==> src/rtl/pwm_duty_gen.sv <==
// pwm_duty_gen: programmable period/high-time waveform generator.
// Configuration is double-buffered. A pending pair is captured on cfg_load.
// The pending pair moves to the active pair only at a period boundary, so
// every emitted period has exactly one duty cycle.
//
// Handshake: cfg_load is a single-cycle strobe with no ready/back-pressure.
// A legal load (period_in >= 2) always lands in the pending pair on that edge.
// An illegal load is dropped, and it is reported by a one-cycle cfg_err pulse
// on the following cycle.
module pwm_duty_gen #(
    parameter int WIDTH = 8
) (
    input  logic             clk,
    input  logic             rst_n,
    input  logic             en,
    input  logic             cfg_load,
    input  logic [WIDTH-1:0] period_in,
    input  logic [WIDTH-1:0] high_in,
    output logic             pwm_out,
    output logic             period_start,
    output logic             cfg_err,
    output logic             busy,
    output logic [1:0]       dbg_state_o
);

    typedef enum logic [1:0] {
        IDLE  = 2'd0,
        RUN   = 2'd1,
        DRAIN = 2'd2
    } state_e;

    state_e           state_q;
    logic [WIDTH-1:0] cnt_q;
    logic [WIDTH-1:0] pend_per_q, pend_hi_q;
    logic [WIDTH-1:0] act_per_q, act_hi_q;
    logic             pwm_q, ps_q, err_q, busy_q;

    logic             cfg_ok;
    logic [WIDTH-1:0] pend_per_d, pend_hi_d;
    logic [WIDTH-1:0] cnt_inc;
    logic             wrap;

    // Pending pair as it will be after this edge; a load coinciding with a
    // load point is therefore the value that gets transferred to active.
    always_comb begin
        cfg_ok     = cfg_load && (period_in >= WIDTH'(2));
        pend_per_d = cfg_ok ? period_in : pend_per_q;
        pend_hi_d  = cfg_ok ? high_in   : pend_hi_q;
        cnt_inc    = cnt_q + WIDTH'(1);
        wrap       = (cnt_q == (act_per_q - WIDTH'(1)));
    end

    // Main FSM with registered outputs. At a wrap, RUN and DRAIN behave the
    // same: en decides between starting a new period and returning to IDLE.
    always_ff @(posedge clk or negedge rst_n) begin
        if (!rst_n) begin
            state_q    <= IDLE;
            cnt_q      <= '0;
            pend_per_q <= WIDTH'(2);
            pend_hi_q  <= WIDTH'(1);
            act_per_q  <= WIDTH'(2);
            act_hi_q   <= WIDTH'(1);
            pwm_q      <= 1'b0;
            ps_q       <= 1'b0;
            err_q      <= 1'b0;
            busy_q     <= 1'b0;
        end else begin
            pend_per_q <= pend_per_d;
            pend_hi_q  <= pend_hi_d;
            err_q      <= cfg_load && !cfg_ok;
            case (state_q)
                IDLE: begin
                    cnt_q <= '0;
                    if (en) begin
                        state_q   <= RUN;
                        act_per_q <= pend_per_d;
                        act_hi_q  <= pend_hi_d;
                        pwm_q     <= (pend_hi_d != '0);
                        ps_q      <= 1'b1;
                        busy_q    <= 1'b1;
                    end else begin
                        pwm_q  <= 1'b0;
                        ps_q   <= 1'b0;
                        busy_q <= 1'b0;
                    end
                end
                RUN, DRAIN: begin
                    if (wrap) begin
                        cnt_q <= '0;
                        if (en) begin
                            state_q   <= RUN;
                            act_per_q <= pend_per_d;
                            act_hi_q  <= pend_hi_d;
                            pwm_q     <= (pend_hi_d != '0);
                            ps_q      <= 1'b1;
                            busy_q    <= 1'b1;
                        end else begin
                            state_q <= IDLE;
                            pwm_q   <= 1'b0;
                            ps_q    <= 1'b0;
                            busy_q  <= 1'b0;
                        end
                    end else begin
                        state_q <= en ? RUN : DRAIN;
                        cnt_q   <= cnt_inc;
                        pwm_q   <= (cnt_inc < act_hi_q);
                        ps_q    <= 1'b0;
                        busy_q  <= 1'b1;
                    end
                end
                default: begin
                    state_q <= IDLE;
                    cnt_q   <= '0;
                    pwm_q   <= 1'b0;
                    ps_q    <= 1'b0;
                    busy_q  <= 1'b0;
                end
            endcase
        end
    end

    assign pwm_out      = pwm_q;
    assign period_start = ps_q;
    assign cfg_err      = err_q;
    assign busy         = busy_q;
    assign dbg_state_o  = state_q;

endmodule

==> config.mk <==
export PLATFORM = asap7
export DESIGN_NAME = pwm_duty_gen
export DESIGN_NICKNAME = d
export VERILOG_FILES = /design/src/rtl/pwm_duty_gen.sv
export SDC_FILE = /design/constraint.sdc
export NUM_CORES = 1
export LEC_CHECK = 0
export ABC_AREA = 1
export CORE_ASPECT_RATIO = 2
export CORE_UTILIZATION = 45
export CORNER = TC
export CTS_CLUSTER_SIZE = 30
export DETAILED_ROUTE_END_ITERATION = 6
export DONT_BUFFER_PORTS = 1
export PLACE_DENSITY = 0.72
export SLEW_MARGIN = 20
export SYNTH_ARGS = -nofsm -noshare
export SYNTH_HDL_FRONTEND = slang
export SYNTH_SLANG_ARGS = --single-unit
==> constraint.sdc <==
# times in ps, capacitances in fF
create_clock -name clk -period 400 [get_ports clk]
set_input_delay 20 -clock clk [delete_from_list [all_inputs] [get_ports clk]]
set_output_delay 20 -clock clk [all_outputs]
set_load 5 [all_outputs]
==> metrics, run 1 <==
CP Data Required Time 441 ps; R2R setup slack 31 ps; GP Congestion 0.5336; placed cells 444; WS Path Type flip-flop to flip-flop; M3 wire len 371 µm; total global routing overflow 0; largest net degree at the start of global routing 47; Yosys cell types 32; delay of the slowest critical-path stage 91 ps; CORE AREA 91.13 µm²; Nets 414; worst skew pair latency 57 ps; WHS -0.7511 ps; RSZ-0062 raised after global routing false; failing checks hold timing; pwr dens 11160 nW/µm²; die width 8.803 µm; vias in the first global route 2598; sequential element share of the synthesized area 41.86%; full die area 137.4 µm²; Routed WL 649 µm; critical path, cell by cell NAND3x2, NOR2x2, NAND2x2, NOR2x2, OAI21x1, NAND2x2, NAND2x2, INVx3, NAND2x2, NAND2x2, BUFx3, NOR2x1, BUFx2; Seq cells post-synth 46; Synth Warn # 1; clk_skew 3.491 ps; Max Slew Vio Count 0; H-Tree Depth 2; final hold viol count 2; Post-Layout Cell Count 495; fin util 54.66%; Routed Antenna Nets 0; Vias 2542; first-pass GRT wire length 1138 µm; diodes inserted 0; number of iterations in the first detailed-routing pass 3; CP most frequent cell NAND2x2; share of layout cells above drive strength 1 25.57%; Min Clock Period, post-route 369.4 ps; Initial DRC Count 26; # clock sinks 46; post-detail-place hpwl 527.1 µm; Synth Instances 304; dpl ws 33.79 ps; Post-synth ARST share 100.0%; synthesized area 41.66 µm²; Worst R2R Path Depth 13; Clock transition at path regs 25 ps; Fmax 2707 MHz; GRT Resource Usage Total 6.464%; Worst-Margin Slew 200.6 ps; final setup margin 30.63 ps; Max-cap violations 0; mean area per synthesized cell 0.1370 µm²; status finished with violations; Routed WL per cell 1.311 µm; Critical Path AT 410 ps; worst hold-check path type input pin to asynchronous set/reset pin; M4 WL 42 µm; Clock Root Buffer BUFx4; Primary FF master, synth DFFASRHQNx1; vias per std cell 5.135; setup TNS 0 ps; post-cts resize count 0; Die Ht 15.61 µm; Num CTS Buffers 5; CTS tree done; hold_buf cts 43; IO buf count 0; # rows 50; Leak Pwr 29.94 nW; Worst Setup Start Kind flip-flop; # setup viols final 0; clk buf depth 2; RR Startpoint act_per_q[1]; DRC errors left 0; Critical Path Fanout Max 9; Reg2Reg Capture Point dbg_state_o[1]; setup bufs post-CTS 0; period utilization 92.34%; area grow syn2layout 19.57%; M2 WL 219 µm; num ports 26; worst vdd ir 2.676 mV; slowest stage cell, crit path DFFASRHQNx1; Crit. End Element flip-flop; Slew headroom 37.32%; Starting Density 45.71%
==> placed cells by master (no fill, tap or decap), types with 6 or more instances in the layout <==
cell type	instances
OAI21x1	48
BUFx2	45
AOI21x1	6
TIEHIx1	46
XOR2x2	7
OR2x2	7
NOR2x1	31
NAND2x1	32
DFFASRHQNx1	46
INVx1	63
NAND2x2	7
OA21x2	10
==> metrics by stage <==
stage          cell area (µm²)  total power, mW  hold WS [ps]
4_1_cts                  49.81           0.5602        0.5742
5_1_grt                  49.81           0.5815         2.072
6_report                 49.81           0.5556       -0.7511
3_3_place_gp             45.94           0.4747       -0.2029
3_5_place_dp             45.94           0.4797       -0.1915
2_1_floorplan            43.62           0.4640        -6.668
==> kinds of logic (layout without fill, tap and decap cells) <==
logic type	count (synthesis)	count (layout)	share of synthesized area, %
AOI/OAI and AO/OA	72	72	19.74
xor gates and xnor gates	12	12	4.690
adders and majority gates	2	2	0.6300
buffers and inverters	74	120	9.135
DFF	46	46	41.86
other	1	46	0.1050
and+or+nand+nor	97	97	23.84
==> flip-flops by register name (all words and copies together), names as in the netlist <==
signal	count
period_start	1
act_per_q	8
act_hi_q	8
cfg_err	1
pwm_out	1
dbg_state_o	2
pend_per_q	8
pend_hi_q	8
cnt_q	8
busy	1
==> worst max-delay path, delay by kind of cell, from the launching register on <==
kind / cells / cell delay (ps)
compound gates: 1 / 20
flops: 1 / 91
simple gates: 9 / 179
buf+inv: 3 / 61
==> worst max path at each step <==
stage	startpoint	endpoint	slack (ps)	depth (start not counted)
global route	act_per_q[1]	dbg_state_o[1]	12	13
detailed placement	act_per_q[1]	act_per_q[0]	34	11
CTS	act_per_q[1]	dbg_state_o[1]	30	13
floorplan	act_per_q[0]	act_hi_q[1]	27	12
finish	act_per_q[1]	dbg_state_o[1]	31	13
global placement	act_per_q[1]	act_per_q[0]	40	11
==> routing by layer <==
metal / vias up / track usage (%) / part of all wire [%]
M7: - / 0 / 0
M6: 0 / 0 / 0
M5: 0 / 2.036 / 2.3
M4: 14 / 1.955 / 6.5
M3: 75 / 15.16 / 57
M2: 1397 / 11.87 / 34
M1: 1056 / - / -
==> where the power goes <==
part / internal (mW) / switching (mW)
sequential: 0.159 / 0.0330
combinational: 0.107 / 0.185
clock: 0.0286 / 0.0418
total: 0.295 / 0.260
==> cells in the mapped netlist, types with 2 or more instances <==
cell	n	share of area (%)
NAND2x1	32	6.7
OR3x1	2	0.42
NOR3x1	2	0.77
MAJx2	2	0.63
AND2x2	4	0.84
NAND3x1	5	1.9
NAND2x2	7	2.5
XOR2x2	7	2.7
XNOR2x2	3	1.2
OR2x2	7	1.5
INVx2	2	0.28
OAI21x1	48	13
NOR2x2	2	0.70
AOI21x1	6	1.7
AND3x1	3	0.63
INVx1	63	6.6
NOR2x1	31	6.5
AO21x1	5	1.1
BUFx2	5	0.88
DFFASRHQNx1	46	42
XOR2x1	2	0.84
OA21x2	10	2.5
==> layout make-up <==
cell class / instances / area, µm²
clock buffers: 7 / 0.6561
repair buffers: 46 / 3.397
clock inverters: 1 / 0.07290
multi-input cells: 183 / 20.37
inverters: 66 / 2.945
fillers: 463 / 41.32
tie cells: 46 / 2.012
well taps: 100 / 2.916
flip-flops and latches: 46 / 17.44
No activity file was read; power rests on OpenSTA's default activity.
==> run 2: changes to the inputs <==
Settings changed: CTS_BUF_LIST set to BUFx4_ASAP7_75t_R BUFx8_ASAP7_75t_R.
==> metrics, run 2 (synthesized netlist as in run 1, its figures left out) <==
Num CTS Buffers 5; R2R setup slack 31 ps; first-pass GRT wire length 1138 µm; CORE AREA 91.13 µm²; full die area 137.4 µm²; Crit. End Element flip-flop; worst skew pair latency 57 ps; hold_buf cts 43; Routed WL per cell 1.313 µm; # setup viols final 0; Starting Density 45.71%; GP Congestion 0.5336; Clock transition at path regs 26 ps; final setup margin 30.56 ps; CP delay by family, top simple AND/OR/NAND/NOR gates; Max Slew Vio Count 0; setup TNS 0 ps; CP most frequent cell NAND2x2; Leak Pwr 30.04 nW; Clock Root Buffer BUFx4; WHS -0.8001 ps; period utilization 92.36%; worst hold-check path type input pin to asynchronous set/reset pin; die width 8.803 µm; status finished with violations; IO buf count 0; Critical Path Fanout Max 9; number of iterations in the first detailed-routing pass 3; Min Clock Period, post-route 369.4 ps; diodes inserted 0; area of the multi-input gates 20.37 µm²; RR Startpoint act_per_q[1]; CP Buf/Inv Count 3; Initial DRC Count 26; Nets 414; DRC errors left 0; Critical Path AT 410 ps; failing checks hold timing; clk_skew 3.573 ps; GRT Resource Usage Total 6.464%; Worst Setup Start Kind flip-flop; total global routing overflow 0; Fmax 2707 MHz; delay of the slowest critical-path stage 91 ps; area grow syn2layout 19.71%; final hold viol count 2; critical path, cell by cell NAND3x2, NOR2x2, NAND2x2, NOR2x2, OAI21x1, NAND2x2, NAND2x2, INVx3, NAND2x2, NAND2x2, BUFx3, NOR2x1, BUFx2; # rows 50; post-detail-place hpwl 527.1 µm; most frequent cells in the layout INVx1 (63), OAI21x1 (48), DFFASRHQNx1 (46), TIEHIx1 (46), BUFx2 (43); share of layout cells above drive strength 1 25.57%; H-Tree Depth 2; Worst-Margin Slew 200.4 ps; pwr dens 11220 nW/µm²; num ports 26; worst vdd ir 2.673 mV; post-cts resize count 0; vias in the first global route 2598; Worst R2R Path Depth 13; CP Data Required Time 441 ps; largest net degree at the start of global routing 47; Slew headroom 37.36%; setup bufs post-CTS 0; Routed WL 650 µm; RSZ-0062 raised after global routing false; dpl ws 33.79 ps; vias per std cell 5.133; Vias 2541; Routed Antenna Nets 0; commonest non-fill, non-tap cell in the layout INVx1; Fillers 463; FF+latch area 17.44 µm²; slowest stage cell, crit path DFFASRHQNx1; Die Ht 15.61 µm; clk buf depth 2; CTS tree done; WS Path Type flip-flop to flip-flop; Max-cap violations 0; # clock sinks 46; Reg2Reg Capture Point dbg_state_o[1]
-- run 2: changes by cell type in the layout (fill, tap and decap cells not counted) --
cell,previous run,this run
BUFx2,45,43
BUFx4,5,7
-- run 2: through the flow --
step	instance area [µm²]	cells	total power [mW]	hold WS, ps	util (%)
after floorplan	43.62	349	0.4640	-6.668	-
after global placement	45.94	444	0.4747	-0.2029	50.42
after detailed placement	45.94	444	0.4797	-0.1915	50.42
after CTS	49.86	495	0.5641	0.5659	54.72
after global routing	49.86	495	0.5853	2.064	54.72
final	49.86	495	0.5595	-0.8001	54.72
-- run 2: worst register-to-register path, stage delays in order, from the launching register on --
cell	delay, ps
DFFASRHQNx1	91
NAND3x2	49
NOR2x2	22
NAND2x2	19
NOR2x2	15
OAI21x1	20
NAND2x2	13
NAND2x2	18
INVx3	10
NAND2x2	17
NAND2x2	15
BUFx3	32
NOR2x1	14
BUFx2	19
-- run 2: metal layers --
layer | wire [µm] | up-vias | track usage [%]
M6 | 0 | 0 | 0
M4 | 43 | 14 | 1.955
M1 | - | 1056 | -
M7 | 0 | - | 0
M2 | 219 | 1396 | 11.87
M5 | 15 | 0 | 2.036
M3 | 370 | 75 | 15.16
-- run 2: cell type report --
class,instances,area share (%)
inverters,66,5.906
clock inverters,1,0.1462
flip-flops and latches,46,34.97
multi-input cells,183,40.85
well taps,100,5.848
clock buffers,7,1.433
repair buffers,46,6.813
tie cells,46,4.035
-- run 2: how the worst max path moves through the flow --
| stage | from | endpoint | cells after the start | slack [ps] |
|---|---|---|---|---|
| final | act_per_q[1] | dbg_state_o[1] | 13 | 31 |
| after global routing | act_per_q[1] | dbg_state_o[1] | 13 | 13 |
| after CTS | act_per_q[1] | dbg_state_o[1] | 13 | 30 |
| after detailed placement | act_per_q[1] | act_per_q[0] | 11 | 34 |
| after global placement | act_per_q[1] | act_per_q[0] | 11 | 40 |
| after floorplan | act_per_q[0] | act_hi_q[1] | 12 | 27 |
-- run 2: report_power, final --
group	internal [mW]	switching, mW
registers	0.159	0.0330
logic	0.107	0.185
clock network	0.0325	0.0419
total	0.299	0.260
==> run 3: changes to the inputs <==
--- a/config.mk
+++ b/config.mk
@@ -9,3 +9,3 @@
 export CORE_ASPECT_RATIO = 2
-export CORE_UTILIZATION = 45
+export CORE_UTILIZATION = 25
 export CORNER = TC
@@ -15,3 +15,3 @@
 export DONT_BUFFER_PORTS = 1
-export PLACE_DENSITY = 0.72
+export PLACE_DENSITY = 0.51
 export SLEW_MARGIN = 20
--- a/constraint.sdc
+++ b/constraint.sdc
@@ -4,2 +4,2 @@
 set_output_delay 20 -clock clk [all_outputs]
-set_load 5 [all_outputs]
+set_load 2 [all_outputs]
==> metrics, run 3 (synthesized netlist as in run 1, its figures left out) <==
Routed Antenna Nets 0; CORE AREA 164.1 µm²; post-detail-place hpwl 587.3 µm; Max Slew Vio Count 0; Fmax 2726 MHz; PnR Total Power 0.5611 mW; full die area 225.4 µm²; Clock Root Buffer BUFx4; Routed WL 751 µm; period utilization 91.70%; Slew headroom 26.53%; # clock sinks 46; worst hold-check path type input pin to flip-flop; Initial DRC Count 20; CP most frequent cell NAND2x2; GRT Resource Usage Total 4.449%; pwr dens 10940 nW/µm²; # setup viols final 0; CP Data Required Time 444 ps; num ports 26; Crit. End Element flip-flop; CP delay by family, top simple AND/OR/NAND/NOR gates; IO buf count 0; total global routing overflow 0; placed cells 480; Worst-Margin Slew 235.1 ps; area grow syn2layout 23.07%; worst skew pair latency 59 ps; CTS tree done; Post-Layout Cell Count 533; fin util 31.24%; setup bufs post-CTS 0; most frequent cells in the layout INVx1 (63), OAI21x1 (48), DFFASRHQNx1 (46), TIEHIx1 (46), BUFx2 (45); Routed WL per cell 1.409 µm; clk buf depth 2; Die Ht 20.25 µm; vias per std cell 4.861; Vias 2591; delay of the slowest critical-path stage 84 ps; Reg power frac 33.9%; part of the power in combinational logic 52.9%; Leak Pwr 30.57 nW; number of iterations in the first detailed-routing pass 4; worst vdd ir 2.434 mV; final setup margin 33.21 ps; sw power 0.2635 mW; Nets 418; die width 11.13 µm; Sw Share 46.96%; largest net degree at the start of global routing 47; Max-cap violations 0; Num CTS Buffers 5; diodes inserted 0; Critical Path AT 411 ps; commonest non-fill, non-tap cell in the layout INVx1; Clock Power Share 13.2%; critical path, cell by cell NAND3x2, NOR2x2, NAND2x2, NOR2x2, OAI21x1, NAND2x2, NAND2x2, INVx3, NAND2x2, NAND2x2, BUFx3, NOR2x1, BUFx2; share of layout cells above drive strength 1 26.32%; slowest stage cell, crit path DFFASRHQNx1; R2R setup slack 33 ps; # rows 67; RSZ-0062 raised after global routing false; Min Clock Period, post-route 366.8 ps; clk_skew 3.980 ps; vias in the first global route 2675; Int Pwr 0.2976 mW; final hold viol count 0; DRC errors left 0; GP Congestion 0.5114; setup TNS 0 ps; first-pass GRT wire length 1249 µm; Starting Density 25.38%; H-Tree Depth 2; dpl ws 37.34 ps; CP Buf/Inv Count 3; WS Path Type flip-flop to flip-flop; Worst Setup Start Kind flip-flop; Critical Path Fanout Max 9; Clock transition at path regs 28 ps; status completed
## run 3: cell count changes in the layout (fill, tap and decap cells not counted), sizes merged
cell	before	now
BUF	53	55
INV	67	69
## run 3: final timing paths
check / cells after the start / end / start
min in group asynchronous: 2 / busy / rst_n
min reg2reg: 3 / act_hi_q[2] / act_hi_q[2]
min: 4 / pend_per_q[7] / period_in[7]
max: 13 / dbg_state_o[1] / act_per_q[0]
max reg2reg: 13 / dbg_state_o[1] / act_per_q[0]
max in group asynchronous: 2 / pend_per_q[1] / rst_n
## run 3: repair_timing
| action | 4_1_cts | 5_1_grt |
|---|---|---|
| hold buffers | 45 | 0 |
| setup endpoints to repair | 0 | 0 |
| hold endpoints to repair | 82 | 0 |
| gates resized for setup | 0 | 0 |
## run 3: layer usage
metal | up-vias | global-route usage, % | wire (µm)
M7 | - | 0 | 0
M6 | 0 | 0 | 0
M5 | 0 | 2.178 | 37
M4 | 24 | 0.5929 | 17
M3 | 50 | 11.42 | 482
M2 | 1454 | 6.857 | 213
M1 | 1063 | - | -
## run 3: tightest hold or removal path, cell delays in order
cell	delay, ps
BUFx2	15
INVx1	9
OA21x2	25
INVx1	8
## run 3: cell type report
| cell class | count | area [µm²] |
|---|---|---|
| clock buffer | 5 | 0.5103 |
| clock inverter | 3 | 0.2479 |
| fill | 842 | 112.8 |
| inverter | 66 | 2.945 |
| multi-input combinational | 183 | 20.37 |
| sequential | 46 | 17.44 |
| tap | 134 | 3.907 |
| tie | 46 | 2.012 |
| timing repair buffer | 50 | 3.835 |
## run 3: power groups by stage
stage	logic [mW]	registers [mW]	clock network (mW)
after floorplan	0.270	0.190	0
after global placement	0.286	0.194	0
after detailed placement	0.288	0.194	0
after CTS	0.301	0.191	0.0777
after global routing	0.314	0.193	0.0809
final	0.297	0.190	0.0743
## run 3: through the flow
| stage | area, µm² | hold WS (ps) |
|---|---|---|
| after detailed placement | 47.22 | -0.3507 |
| after floorplan | 43.62 | -6.668 |
| after global placement | 47.22 | -0.2609 |
| after global routing | 51.26 | 1.070 |
| final | 51.26 | 1.685 |
| after CTS | 51.26 | 0.1055 |
